[config.mk]
export PLATFORM = ihp-sg13g2
export DESIGN_NAME = scan_window_ctrl
export DESIGN_NICKNAME = d
export VERILOG_FILES = /design/src/rtl/scan_window_pkg.sv /design/src/rtl/scan_window_ctrl_ch.sv /design/src/rtl/scan_window_ctrl.sv
export SDC_FILE = /design/constraint.sdc
export NUM_CORES = 1
export LEC_CHECK = 0
export BUFFER_PORTS_ARGS = -buffer_cell sg13g2_buf_2
export CAP_MARGIN = 15
export CORE_MARGIN = 30
export CORE_UTILIZATION = 50
export CTS_BUF_LIST = sg13g2_buf_4 sg13g2_buf_8
export CTS_CLUSTER_SIZE = 6
export DETAILED_ROUTE_END_ITERATION = 12
export HOLD_SLACK_MARGIN = 0.05
export PLACE_DENSITY = 0.71
export RECOVER_POWER = 25
export SKIP_LAST_GASP = 1
export SYNTH_ARGS = -nofsm -noshare
export SYNTH_HDL_FRONTEND = slang
export SYNTH_SLANG_ARGS = --single-unit
export TNS_END_PERCENT = 10
[constraint.sdc]
create_clock -name clk_i -period 8.1 [get_ports clk_i]
set_clock_uncertainty 0.1 [all_clocks]
set_input_delay 0.81 -clock clk_i [delete_from_list [all_inputs] [get_ports clk_i]]
set_output_delay 0.81 -clock clk_i [all_outputs]
set_load 0.03 [all_outputs]
[src/rtl/scan_window_pkg.sv]
// Shared types and helpers for the scan window controller.
package scan_window_pkg;

    // Per-channel window states.
    typedef enum logic [1:0] {
        IDLE = 2'd0,
        SCAN = 2'd1,
        TAIL = 2'd2
    } scan_state_t;

    // Width of the tail-extension down-counter (TAIL_CYC is limited to 0..255).
    localparam int TAIL_W = 8;

    // Increment v, holding at the all-ones value of a w-bit counter.
    function automatic logic [31:0] sat_inc(input logic [31:0] v, input int unsigned w);
        logic [31:0] max_v;
        max_v = (w >= 32) ? 32'hFFFF_FFFF : ((32'd1 << w) - 32'd1);
        return (v >= max_v) ? max_v : v + 32'd1;
    endfunction

endpackage

[src/rtl/scan_window_ctrl_ch.sv]
// One scan window channel: state machine, timeout timer, tail counter and
// saturating completed-scan counter.
// The timeout timer and sticky timeout flag exist only when SCAN_TIMEOUT_EN
// is defined; otherwise SCAN is left only through end or abort.
//
// state | meaning
// IDLE  | window closed, waiting for a start pulse
// SCAN  | window open, timer running, waiting for end or timeout
// TAIL  | close requested, scan held high for TAIL_CYC more cycles
module scan_window_ch
    import scan_window_pkg::*;
#(
    parameter int TMO_W    = 32,
    parameter int CNT_W    = 16,
    parameter int TAIL_CYC = 8
) (
    input  logic             clk_i,
    input  logic             rst_i,
    input  logic             i_start,
    input  logic             i_end,
    input  logic             i_abort,
    input  logic             i_clr,
    input  logic [TMO_W-1:0] i_timeout_cyc,
    output logic             o_scan,
    output logic             o_scan_nxt,
    output logic             o_scan_start,
    output logic             o_scan_done,
    output logic             o_timeout,
    output logic [CNT_W-1:0] o_scan_cnt
);

    localparam logic [TAIL_W-1:0] TAIL_LD   = TAIL_W'(TAIL_CYC);
    localparam bit                TAIL_NONE = (TAIL_CYC == 0);

    scan_state_t       r_state;
    logic [TAIL_W-1:0] r_tail;
    logic              r_scan;
    logic              r_start;
    logic              r_done;
    logic [CNT_W-1:0]  r_cnt;

    logic w_tmo_hit;
    logic w_close;
    logic w_tail_end;
    logic w_complete;
    logic w_scan_nxt;

`ifdef SCAN_TIMEOUT_EN
    logic [TMO_W-1:0] r_timer;
    logic             r_tmo;

    // Threshold is compared live; an equality match means a lowered threshold never fires.
    assign w_tmo_hit = (r_state == SCAN) && (i_timeout_cyc != '0) && (r_timer == i_timeout_cyc);

    // Timer counts SCAN cycles, reading 1 on the first one.
    always_ff @(posedge clk_i or posedge rst_i) begin
        if (rst_i) begin
            r_timer <= '0;
        end else if (i_abort) begin
            r_timer <= '0;
        end else begin
            case (r_state)
                IDLE:    r_timer <= i_start ? TMO_W'(1) : '0;
                SCAN:    r_timer <= w_close ? '0 : r_timer + TMO_W'(1);
                default: r_timer <= '0;
            endcase
        end
    end

    // Sticky timeout flag; clear has priority, abort leaves it alone.
    always_ff @(posedge clk_i or posedge rst_i) begin
        if (rst_i) begin
            r_tmo <= 1'b0;
        end else if (i_clr) begin
            r_tmo <= 1'b0;
        end else if (!i_abort && w_close && w_tmo_hit) begin
            r_tmo <= 1'b1;
        end
    end

    assign o_timeout = r_tmo;
`else
    logic w_unused_tmo;
    assign w_unused_tmo = ^i_timeout_cyc;
    assign w_tmo_hit    = 1'b0;
    assign o_timeout    = 1'b0;
`endif

    assign w_close    = (r_state == SCAN) && (i_end || w_tmo_hit);
    assign w_tail_end = (r_state == TAIL) && (r_tail == TAIL_W'(1));
    assign w_complete = !i_abort && ((w_close && TAIL_NONE) || w_tail_end);

    // Next-cycle scan value, also exported so the top can register the OR in step.
    always_comb begin
        w_scan_nxt = 1'b0;
        if (!i_abort) begin
            case (r_state)
                IDLE:    w_scan_nxt = i_start;
                SCAN:    w_scan_nxt = !(w_close && TAIL_NONE);
                TAIL:    w_scan_nxt = !w_tail_end;
                default: w_scan_nxt = 1'b0;
            endcase
        end
    end

    // Window state machine with registered scan and pulse outputs.
    always_ff @(posedge clk_i or posedge rst_i) begin
        if (rst_i) begin
            r_state <= IDLE;
            r_tail  <= '0;
            r_scan  <= 1'b0;
            r_start <= 1'b0;
            r_done  <= 1'b0;
        end else begin
            r_scan  <= w_scan_nxt;
            r_start <= 1'b0;
            r_done  <= 1'b0;
            if (i_abort) begin
                r_state <= IDLE;
                r_tail  <= '0;
            end else begin
                case (r_state)
                    IDLE: begin
                        if (i_start) begin
                            r_state <= SCAN;
                            r_start <= 1'b1;
                        end
                    end
                    SCAN: begin
                        if (w_close) begin
                            if (TAIL_NONE) begin
                                r_state <= IDLE;
                                r_done  <= 1'b1;
                            end else begin
                                r_state <= TAIL;
                                r_tail  <= TAIL_LD;
                            end
                        end
                    end
                    TAIL: begin
                        if (w_tail_end) begin
                            r_state <= IDLE;
                            r_done  <= 1'b1;
                            r_tail  <= '0;
                        end else begin
                            r_tail <= r_tail - TAIL_W'(1);
                        end
                    end
                    default: r_state <= IDLE;
                endcase
            end
        end
    end

    // Completed-scan counter; clear beats a coincident completion.
    always_ff @(posedge clk_i or posedge rst_i) begin
        if (rst_i) begin
            r_cnt <= '0;
        end else if (i_clr) begin
            r_cnt <= '0;
        end else if (w_complete) begin
            r_cnt <= CNT_W'(sat_inc(32'(r_cnt), CNT_W));
        end
    end

    assign o_scan       = r_scan;
    assign o_scan_nxt   = w_scan_nxt;
    assign o_scan_start = r_start;
    assign o_scan_done  = r_done;
    assign o_scan_cnt   = r_cnt;

endmodule

[src/rtl/scan_window_ctrl.sv]
// Multi-channel scan window controller: NUM_CH independent windows with tail
// extension, completed-scan counters and aggregated scan status.
// Define SCAN_TIMEOUT_EN to build the per-channel timeout timer and flag.
module scan_window_ctrl
    import scan_window_pkg::*;
#(
    parameter int NUM_CH   = 4,
    parameter int TMO_W    = 32,
    parameter int CNT_W    = 16,
    parameter int TAIL_CYC = 8
) (
    input  logic                    clk_i,
    input  logic                    rst_i,
    input  logic [NUM_CH-1:0]       start_i,
    input  logic [NUM_CH-1:0]       end_i,
    input  logic                    abort_i,
    input  logic                    clr_i,
    input  logic [TMO_W-1:0]        timeout_cyc_i,
    output logic [NUM_CH-1:0]       scan_o,
    output logic                    any_scan_o,
    output logic [NUM_CH-1:0]       scan_start_o,
    output logic [NUM_CH-1:0]       scan_done_o,
    output logic [NUM_CH-1:0]       timeout_o,
    output logic [NUM_CH*CNT_W-1:0] scan_cnt_o
);

    logic [NUM_CH-1:0] w_scan_nxt;
    logic              r_any;

    for (genvar k = 0; k < NUM_CH; k++) begin : g_ch
        scan_window_ch #(
            .TMO_W    (TMO_W),
            .CNT_W    (CNT_W),
            .TAIL_CYC (TAIL_CYC)
        ) u_ch (
            .clk_i         (clk_i),
            .rst_i         (rst_i),
            .i_start       (start_i[k]),
            .i_end         (end_i[k]),
            .i_abort       (abort_i),
            .i_clr         (clr_i),
            .i_timeout_cyc (timeout_cyc_i),
            .o_scan        (scan_o[k]),
            .o_scan_nxt    (w_scan_nxt[k]),
            .o_scan_start  (scan_start_o[k]),
            .o_scan_done   (scan_done_o[k]),
            .o_timeout     (timeout_o[k]),
            .o_scan_cnt    (scan_cnt_o[k*CNT_W +: CNT_W])
        );
    end

    // Aggregate flag built from next-state scan bits so it lines up with scan_o.
    always_ff @(posedge clk_i or posedge rst_i) begin
        if (rst_i) begin
            r_any <= 1'b0;
        end else begin
            r_any <= |w_scan_nxt;
        end
    end

    assign any_scan_o = r_any;

endmodule

==> flow_results.xml, run 1 <==
<?xml version="1.0" encoding="UTF-8"?>
<metrics>
  <group name="power">
    <metric name="p_sw" unit="uW">264</metric>
    <metric name="power.internal" unit="uW">1280</metric>
    <metric name="fin_total_pwr" unit="uW">1540</metric>
    <metric name="seq_power_share" unit="%">53.1</metric>
    <metric name="clock_power_share" unit="%">42.3</metric>
    <metric name="cellLeakagePower" unit="uW">0.630</metric>
    <metric name="power.share.switching" unit="%">17.1</metric>
    <metric name="ir_drop" unit="uV">4840</metric>
    <metric name="power_frac_comb" unit="%">4.7</metric>
    <metric name="power_density" unit="nW/um^2">121</metric>
  </group>
  <group name="timing">
    <metric name="worst_hold_slack" unit="ps">183</metric>
    <metric name="final.period_utilization" unit="%">26.4</metric>
    <metric name="timing_worst_slew_pin_value" unit="ps">572</metric>
    <metric name="fanout_violations" unit="">1</metric>
    <metric name="rsz0062_at_grt" unit="">no</metric>
    <metric name="final_count_of_negative_setup_slack_endpoints" unit="">0</metric>
    <metric name="min_period" unit="ps">2140</metric>
    <metric name="timing.final.hold_violations" unit="">0</metric>
    <metric name="maxSlewViolCount" unit="">0</metric>
    <metric name="max_clock_freq" unit="GHz">0.467</metric>
    <metric name="timing.max_slew.rel_slack" unit="%">77.2</metric>
    <metric name="final_layout_setup_total_negative_slack" unit="ps">0</metric>
  </group>
  <group name="flow_run">
    <metric name="max-cap-violations" unit="">0</metric>
  </group>
  <group name="final_layout">
    <metric name="area_growth_syn_to_layout" unit="%">16.4</metric>
    <metric name="multi_input_area" unit="sq um">4450</metric>
    <metric name="register_area" unit="sq um">5730</metric>
    <metric name="drive_above_1_share" unit="%">19.5</metric>
    <metric name="fill_cells" unit="">1175</metric>
    <metric name="final_cell_count_no_fill" unit="">799</metric>
    <metric name="number_of_nets_in_the_finished_design" unit="">834</metric>
    <metric name="antenna_cells" unit="">0</metric>
    <metric name="final_core_util" unit="%">58.6</metric>
  </group>
  <group name="detailed_routing">
    <metric name="vias_per_cell" unit="">6.55</metric>
    <metric name="antenna_left" unit="">0</metric>
    <metric name="wirelength" unit="microns">21300</metric>
    <metric name="wl_metal4" unit="microns">408</metric>
    <metric name="dr_wl_metal3" unit="microns">9540</metric>
    <metric name="post_drt_wl_per_cell" unit="microns">26.7</metric>
    <metric name="detail_route.first_pass.iterations" unit="">4</metric>
    <metric name="routedLengthmetal2" unit="microns">11400</metric>
    <metric name="drc_errors" unit="">0</metric>
    <metric name="initialDrtViolationCount" unit="">289</metric>
    <metric name="vias" unit="">5234</metric>
  </group>
  <group name="floorplan">
    <metric name="core" unit="sq um">21700</metric>
    <metric name="floorplan.die.width" unit="microns">208</metric>
    <metric name="die_area" unit="sq um">43300</metric>
    <metric name="boundaryPins" unit="">125</metric>
    <metric name="n_tap_cell" unit="">0</metric>
    <metric name="die_h" unit="microns">208</metric>
    <metric name="rows" unit="">39</metric>
    <metric name="start_util" unit="%">50.4</metric>
  </group>
  <group name="grt">
    <metric name="antenna_found_initial" unit="">0</metric>
    <metric name="gr-total-overflow" unit="">0</metric>
    <metric name="grt_pass1_vias" unit="">5206</metric>
    <metric name="grt_start_max_net_pins" unit="">17</metric>
    <metric name="grt_first_pass_wirelength" unit="microns">33300</metric>
    <metric name="grt.total_usage" unit="%">6.60</metric>
  </group>
  <group name="logic_synthesis">
    <metric name="synth_seq_cells" unit="">117</metric>
    <metric name="synth_seq_area_share" unit="%">52.4</metric>
    <metric name="synth.lib_cells_used.distinct" unit="">37</metric>
    <metric name="syn_avg_cell_area" unit="sq um">16.6</metric>
    <metric name="syn_area" unit="sq um">10900</metric>
    <metric name="post_synth_inst_count" unit="">659</metric>
    <metric name="synthesis.yosys.warnings" unit="">1</metric>
  </group>
  <group name="setup_path">
    <metric name="path_max_fanout" unit="">7</metric>
    <metric name="required_arrival_time_at_the_worst_endpoint" unit="ps">8180</metric>
    <metric name="regToRegStartpoint" unit="">g_ch[1].u_ch.r_tail[3]</metric>
    <metric name="r2r_end" unit="">g_ch[1].u_ch.o_scan_cnt[11]</metric>
    <metric name="critPathArrivalTime" unit="ps">2220</metric>
    <metric name="crit_path_end_kind" unit="">flop</metric>
    <metric name="reg2reg_setup_slack" unit="ps">6200</metric>
    <metric name="worst_r2r_path_depth" unit="">6</metric>
    <metric name="critical_path_class" unit="">in2reg</metric>
    <metric name="crit_path_start_kind" unit="">primary input</metric>
  </group>
  <group name="place">
    <metric name="dp_cells" unit="">739</metric>
    <metric name="placement.io_buffers" unit="">88</metric>
    <metric name="hpwlAfterDp" unit="microns">15800</metric>
    <metric name="place.gp.congestion" unit="">0.521</metric>
  </group>
  <group name="clock_network">
    <metric name="insertion_delay" unit="ps">310</metric>
    <metric name="cts_tree" unit="">built</metric>
    <metric name="post_cts.repair.setup_buffers" unit="">0</metric>
    <metric name="clkSlewWorstSetupHoldPaths" unit="ps">20</metric>
    <metric name="cts_repair_resize_count" unit="">0</metric>
    <metric name="sinks_on_the_clock_net" unit="">117</metric>
    <metric name="cts-hold-fix-buffers" unit="">0</metric>
    <metric name="clk_root_buffer_cell" unit="">sg13g2_buf_8</metric>
    <metric name="htree_depth" unit="">5</metric>
    <metric name="cts_made_buffers" unit="">49</metric>
    <metric name="cts.path.max_buffers" unit="">3</metric>
  </group>
  <group name="status">
    <metric name="violations" unit="">fanout limit</metric>
    <metric name="run_status" unit="">complete, but fails checks</metric>
  </group>
  <group name="min_path">
    <metric name="worst_hold_startpoint" unit="">g_ch[1].u_ch.o_scan_cnt[4]</metric>
    <metric name="worst_hold_path_type" unit="">reg2reg</metric>
    <metric name="holdPathStages" unit="">1</metric>
    <metric name="hold_path_end" unit="">g_ch[1].u_ch.o_scan_cnt[4]</metric>
  </group>
</metrics>
flip-flops by register name (all words and copies together) (netlist names):
name and count:
any_scan_o 1, g_ch.u_ch.o_scan_done 4, g_ch.u_ch.o_scan_start 4, g_ch.u_ch.o_scan 4, g_ch.u_ch.r_state 8, g_ch.u_ch.o_scan_cnt 64, g_ch.u_ch.r_tail 32
routing by layer:
metal | part of all wire (%) | global-route usage [%]
Metal4 | 1.9 | 0
Metal5 | 0 | 0
Metal2 | 53 | 16.5
Metal3 | 45 | 10.5
per-stage QoR:
stage / worst slack, ps / area, sq um
after floorplan: 4980 / 11000
after global placement: 5840 / 11500
after detailed placement: 5770 / 11500
after CTS: 6080 / 12800
after global routing: 5810 / 12700
final: 5960 / 12700
Yosys cell counts (all sizes together):
cell type,instances,area share [%]
nand3b,5,0.58
nand4,13,1.3
nand3,17,1.4
or4,4,0.53
and4,25,3.3
dlygate4sd2,1,0.13
a21o,6,0.70
nor2b,16,1.4
and3,15,1.7
nand2,36,2.5
a22oi,2,0.20
tielo,1,0.066
o21ai,56,4.6
inv,39,2.0
nor3,57,5.4
nand2b,8,0.66
nor4,26,3.1
a21oi,70,5.8
or3,5,0.61
dfrbpq,117,52
xor2,2,0.27
or2,7,0.58
nor2,49,3.3
xnor2,1,0.13
and2,23,1.9
a221oi,5,0.66
buf,53,4.8
worst max-delay path by stage:
stage / startpoint / endpoint / slack (ps) / cells past startpoint
6_report: abort_i / g_ch[0].u_ch.o_scan_cnt[12] / 5960 / 8
5_1_grt: abort_i / g_ch[0].u_ch.o_scan_cnt[10] / 5810 / 8
4_1_cts: abort_i / g_ch[0].u_ch.o_scan_cnt[12] / 6080 / 8
3_5_place_dp: abort_i / g_ch[0].u_ch.o_scan_cnt[12] / 5770 / 8
3_3_place_gp: abort_i / g_ch[0].u_ch.o_scan_cnt[10] / 5840 / 8
2_1_floorplan: rst_i / any_scan_o / 4980 / 1
final cells by class:
cell class	count	share of cell area, %
multi-input cells	448	34.9
repair buffers	131	8.67
flip-flops and latches	117	45.0
clock buffers	49	9.07
inverters	39	1.67
tie cells	4	0.228
clock inverters	11	0.470
cells in the final DEF, fill, tap and decap left out:
master | synthesis | routed
sg13g2_and3_1 | 15 | 15
sg13g2_nor2_2 | 1 | 1
sg13g2_or3_2 | 2 | 2
sg13g2_nor2b_1 | 13 | 13
sg13g2_nand2_1 | 34 | 35
sg13g2_or2_1 | 7 | 7
sg13g2_and4_1 | 25 | 25
sg13g2_nand3b_1 | 5 | 5
sg13g2_and2_1 | 23 | 23
sg13g2_buf_2 | 7 | 85
sg13g2_inv_1 | 38 | 50
sg13g2_xor2_1 | 2 | 2
sg13g2_dfrbpq_1 | 117 | 117
sg13g2_a21oi_1 | 70 | 70
sg13g2_tielo | 1 | 4
sg13g2_nor2_1 | 48 | 48
sg13g2_nor3_1 | 47 | 47
sg13g2_buf_1 | 34 | 46
sg13g2_nand4_1 | 13 | 13
sg13g2_or3_1 | 3 | 3
sg13g2_a221oi_1 | 5 | 5
sg13g2_nand3_1 | 17 | 17
sg13g2_nor4_2 | 5 | 5
sg13g2_nor4_1 | 21 | 21
sg13g2_nor2b_2 | 3 | 3
sg13g2_a22oi_1 | 2 | 2
sg13g2_nand2_2 | 2 | 1
sg13g2_xnor2_1 | 1 | 1
sg13g2_nor3_2 | 10 | 10
sg13g2_nand2b_1 | 8 | 8
sg13g2_a21o_1 | 6 | 6
sg13g2_o21ai_1 | 56 | 56
sg13g2_buf_8 | 5 | 49
sg13g2_or4_1 | 4 | 4
power groups by stage:
stage	clock (uW)	combinational (uW)	sequential, uW
after global routing	691	80.3	820
final	652	71.9	819
after global placement	0	69.9	823
after floorplan	0	58.8	824
after CTS	659	72.3	818
after detailed placement	0	71.8	824
worst max-delay path: stages:
cell and delay, ps:
sg13g2_buf_1 120, sg13g2_inv_1 130, sg13g2_buf_1 150, sg13g2_nand2_1 220, sg13g2_buf_1 210, sg13g2_nor4_2 300, sg13g2_and4_1 240, sg13g2_nor3_1 50
cells by family after synthesis:
family / after synthesis / synth area share, %
buffers and inverters: 93 / 6.93
AND/OR/NAND/NOR: 306 / 28.3
flip-flops: 117 / 52.4
other: 1 / 0.0663
AO/OA/AOI/OAI: 139 / 12.0
XOR/XNOR: 3 / 0.398
Power figures use the tool's default switching activity.
==> run 2, diff against run 1 <==
==> constraint.sdc (replaced) <==
create_clock -name clk_i -period 2.1 [get_ports clk_i]
set_clock_uncertainty 0.1 [all_clocks]
set_input_delay 0.21 -clock clk_i [delete_from_list [all_inputs] [get_ports clk_i]]
set_output_delay 0.21 -clock clk_i [all_outputs]
set_load 0.03 [all_outputs]
==> run 2 against run 1 <==
  * Via count shrank 0.67%
  * Largest cell class unchanged
  * Core utilization increased by 1.1 points
  * Worst setup slack worse by 5500 ps
  * Die area unchanged
  * The flow still finishes with violations (fanout limit)
  * Critical endpoint is now g_ch[0].u_ch.o_scan_cnt[10]
  * Clock power grew to 3.8 times the previous value
  * Cell area is 1.9% higher
  * Critical path depth stayed put
  * Largest power group unchanged
  * Clock-buffer cell count unchanged
  * Register-to-register slack worse by 5800 ps
  * First-iteration DRC count grew 33%
  * Hold slack worse by 55 ps
  * Final cell count grew 2.3%
==> flow_results.xml, run 2 (synthesis gave the netlist of run 1 again) <==
<?xml version="1.0" encoding="UTF-8"?>
<metrics>
  <group name="clock_network">
    <metric name="cts.path.max_buffers" unit="">3</metric>
    <metric name="cts_repair_resize_count" unit="">0</metric>
    <metric name="clkSlewWorstSetupHoldPaths" unit="ps">20</metric>
    <metric name="clk_root_buffer_cell" unit="">sg13g2_buf_8</metric>
    <metric name="insertion_delay" unit="ps">300</metric>
    <metric name="htree_depth" unit="">5</metric>
    <metric name="cts_made_buffers" unit="">49</metric>
    <metric name="cts_tree" unit="">built</metric>
    <metric name="sinks_on_the_clock_net" unit="">117</metric>
    <metric name="post_cts.repair.setup_buffers" unit="">0</metric>
  </group>
  <group name="timing">
    <metric name="max_clock_freq" unit="GHz">0.598</metric>
    <metric name="timing_worst_slew_pin_value" unit="ps">480</metric>
    <metric name="timing.final.hold_violations" unit="">0</metric>
    <metric name="final.period_utilization" unit="%">79.6</metric>
    <metric name="final_count_of_negative_setup_slack_endpoints" unit="">0</metric>
    <metric name="final_layout_setup_total_negative_slack" unit="ps">0</metric>
    <metric name="timing.max_slew.rel_slack" unit="%">80.9</metric>
    <metric name="min_period" unit="ps">1670</metric>
    <metric name="maxSlewViolCount" unit="">0</metric>
    <metric name="fanout_violations" unit="">1</metric>
    <metric name="worst_hold_slack" unit="ps">129</metric>
    <metric name="final.setup.worst_slack" unit="ps">428</metric>
    <metric name="rsz0062_at_grt" unit="">no</metric>
  </group>
  <group name="final_layout">
    <metric name="number_of_nets_in_the_finished_design" unit="">852</metric>
    <metric name="final_common_cell" unit="">sg13g2_dfrbpq_1</metric>
    <metric name="antenna_cells" unit="">0</metric>
    <metric name="layout_common_cells" unit="">sg13g2_dfrbpq_1, sg13g2_buf_2, sg13g2_a21oi_1, sg13g2_o21ai_1, sg13g2_buf_1</metric>
    <metric name="largest_register_ff_count" unit="">64</metric>
    <metric name="area_growth_syn_to_layout" unit="%">18.6</metric>
    <metric name="drive_above_1_share" unit="%">19.6</metric>
  </group>
  <group name="detailed_routing">
    <metric name="dr_wl_metal3" unit="microns">9490</metric>
    <metric name="vias_per_cell" unit="">6.36</metric>
    <metric name="vias" unit="">5199</metric>
    <metric name="initialDrtViolationCount" unit="">385</metric>
    <metric name="post_drt_wl_per_cell" unit="microns">26.3</metric>
    <metric name="wl_metal4" unit="microns">375</metric>
    <metric name="drc_errors" unit="">0</metric>
    <metric name="antenna_left" unit="">0</metric>
    <metric name="routedLengthmetal2" unit="microns">11600</metric>
    <metric name="detail_route.first_pass.iterations" unit="">4</metric>
    <metric name="wirelength" unit="microns">21500</metric>
  </group>
  <group name="setup_path">
    <metric name="required_arrival_time_at_the_worst_endpoint" unit="ps">2170</metric>
    <metric name="r2r_end" unit="">g_ch[0].u_ch.o_scan_cnt[5]</metric>
    <metric name="critical_path_class" unit="">in2reg</metric>
    <metric name="worst_r2r_path_depth" unit="">6</metric>
    <metric name="regToRegStartpoint" unit="">g_ch[0].u_ch.o_scan_cnt[0]</metric>
    <metric name="slowest_delay" unit="ps">360</metric>
    <metric name="critPathArrivalTime" unit="ps">1740</metric>
    <metric name="path_max_fanout" unit="">7</metric>
    <metric name="cp_slowest_cell" unit="">sg13g2_dlygate4sd3_1</metric>
    <metric name="timing.critical_path.cells" unit="">dlygate4sd3_1, buf_2, inv_2, buf_1, nand2_1, nor4_2, nor2b_1, a21oi_1</metric>
    <metric name="critical_path_depth" unit="">8</metric>
    <metric name="crit_path_start_kind" unit="">primary input</metric>
    <metric name="crit_path_end_kind" unit="">flop</metric>
    <metric name="reg2reg_setup_slack" unit="ps">430</metric>
    <metric name="crit_path_end" unit="">g_ch[0].u_ch.o_scan_cnt[10]</metric>
    <metric name="setup.worst_path.start" unit="">abort_i</metric>
    <metric name="critical-path-top-delay-family" unit="">simple AND/OR/NAND/NOR gates</metric>
    <metric name="worst-path-buf-inv" unit="">4</metric>
  </group>
  <group name="power">
    <metric name="p_sw" unit="uW">1020</metric>
    <metric name="power.share.switching" unit="%">17.1</metric>
    <metric name="clock_power_share" unit="%">42.1</metric>
    <metric name="power.internal" unit="uW">4940</metric>
    <metric name="fin_total_pwr" unit="uW">5960</metric>
    <metric name="seq_power_share" unit="%">52.9</metric>
    <metric name="cellLeakagePower" unit="uW">0.624</metric>
    <metric name="power_density" unit="nW/um^2">459</metric>
    <metric name="power_frac_comb" unit="%">5.0</metric>
    <metric name="ir_drop" unit="uV">8520</metric>
  </group>
  <group name="grt">
    <metric name="gr-total-overflow" unit="">0</metric>
    <metric name="grt_pass1_vias" unit="">5166</metric>
    <metric name="grt_first_pass_wirelength" unit="microns">33400</metric>
    <metric name="antenna_found_initial" unit="">0</metric>
    <metric name="grt_start_max_net_pins" unit="">17</metric>
    <metric name="grt.total_usage" unit="%">6.61</metric>
  </group>
  <group name="floorplan">
    <metric name="rows" unit="">39</metric>
    <metric name="start_util" unit="%">50.4</metric>
    <metric name="core" unit="sq um">21700</metric>
    <metric name="boundaryPins" unit="">125</metric>
    <metric name="n_tap_cell" unit="">0</metric>
    <metric name="die_area" unit="sq um">43300</metric>
    <metric name="floorplan.die.width" unit="microns">208</metric>
    <metric name="die_h" unit="microns">208</metric>
  </group>
  <group name="status">
    <metric name="run_status" unit="">complete, but fails checks</metric>
    <metric name="violations" unit="">fanout limit</metric>
  </group>
  <group name="place">
    <metric name="placement.io_buffers" unit="">88</metric>
    <metric name="dp_slack" unit="ps">477</metric>
    <metric name="hpwlAfterDp" unit="microns">15900</metric>
    <metric name="place.gp.congestion" unit="">0.513</metric>
  </group>
  <group name="min_path">
    <metric name="worst_hold_path_type" unit="">in2async</metric>
  </group>
  <group name="flow_run">
    <metric name="max-cap-violations" unit="">0</metric>
  </group>
</metrics>
-- run 2: layer usage --
layer	global-route usage, %	part of all wire (%)	up-vias
Metal4	0.123	1.7	0
Metal2	16.5	54	2404
Metal5	0	0	-
Metal1	-	-	2710
Metal3	10.5	44	85
-- run 2: repair_timing --
action | 4_1_cts | 5_1_grt
hold buffers | 10 | 1
endpoints found under the hold margin | 13 | 1
endpoints found under the setup margin | 0 | 0
-- run 2: how the worst min path moves through the flow --
stage                                        endpoint  slack (ps)  cells past startpoint
after floorplan                g_ch[2].u_ch.r_tail[5]         170                      2
after global placement         g_ch[2].u_ch.r_tail[5]         180                      2
after detailed placement       g_ch[2].u_ch.r_tail[4]         190                      1
after CTS                     g_ch[1].u_ch.r_state[0]          50                      3
after global routing      g_ch[2].u_ch.o_scan_cnt[10]         150                      2
final                     g_ch[2].u_ch.o_scan_cnt[10]         130                      2
-- run 2: cell type report --
type | instances | area [sq um]
clock inverter | 11 | 59.9
clock buffer | 49 | 1160
multi-input combinational | 448 | 4450
sequential | 117 | 5730
timing repair buffer | 149 | 1340
inverter | 39 | 214
fill | 1132 | 8740
tie | 4 | 29.0
-- run 2: through the flow --
stage	cells	utilization (%)	area, sq um
CTS	816	59.7	13000
finish	817	59.8	13000
global placement	746	53.4	11600
detailed placement	746	53.4	11600
global route	817	59.8	13000
floorplan	662	-	11000
-- run 2: power by group through the flow --
| stage | logic, uW | clock network (uW) | registers (uW) |
|---|---|---|---|
| 6_report | 298 | 2510 | 3160 |
| 4_1_cts | 297 | 2540 | 3160 |
| 5_1_grt | 329 | 2660 | 3160 |
| 3_5_place_dp | 283 | 0 | 3180 |
| 2_1_floorplan | 227 | 0 | 3170 |
| 3_3_place_gp | 274 | 0 | 3180 |
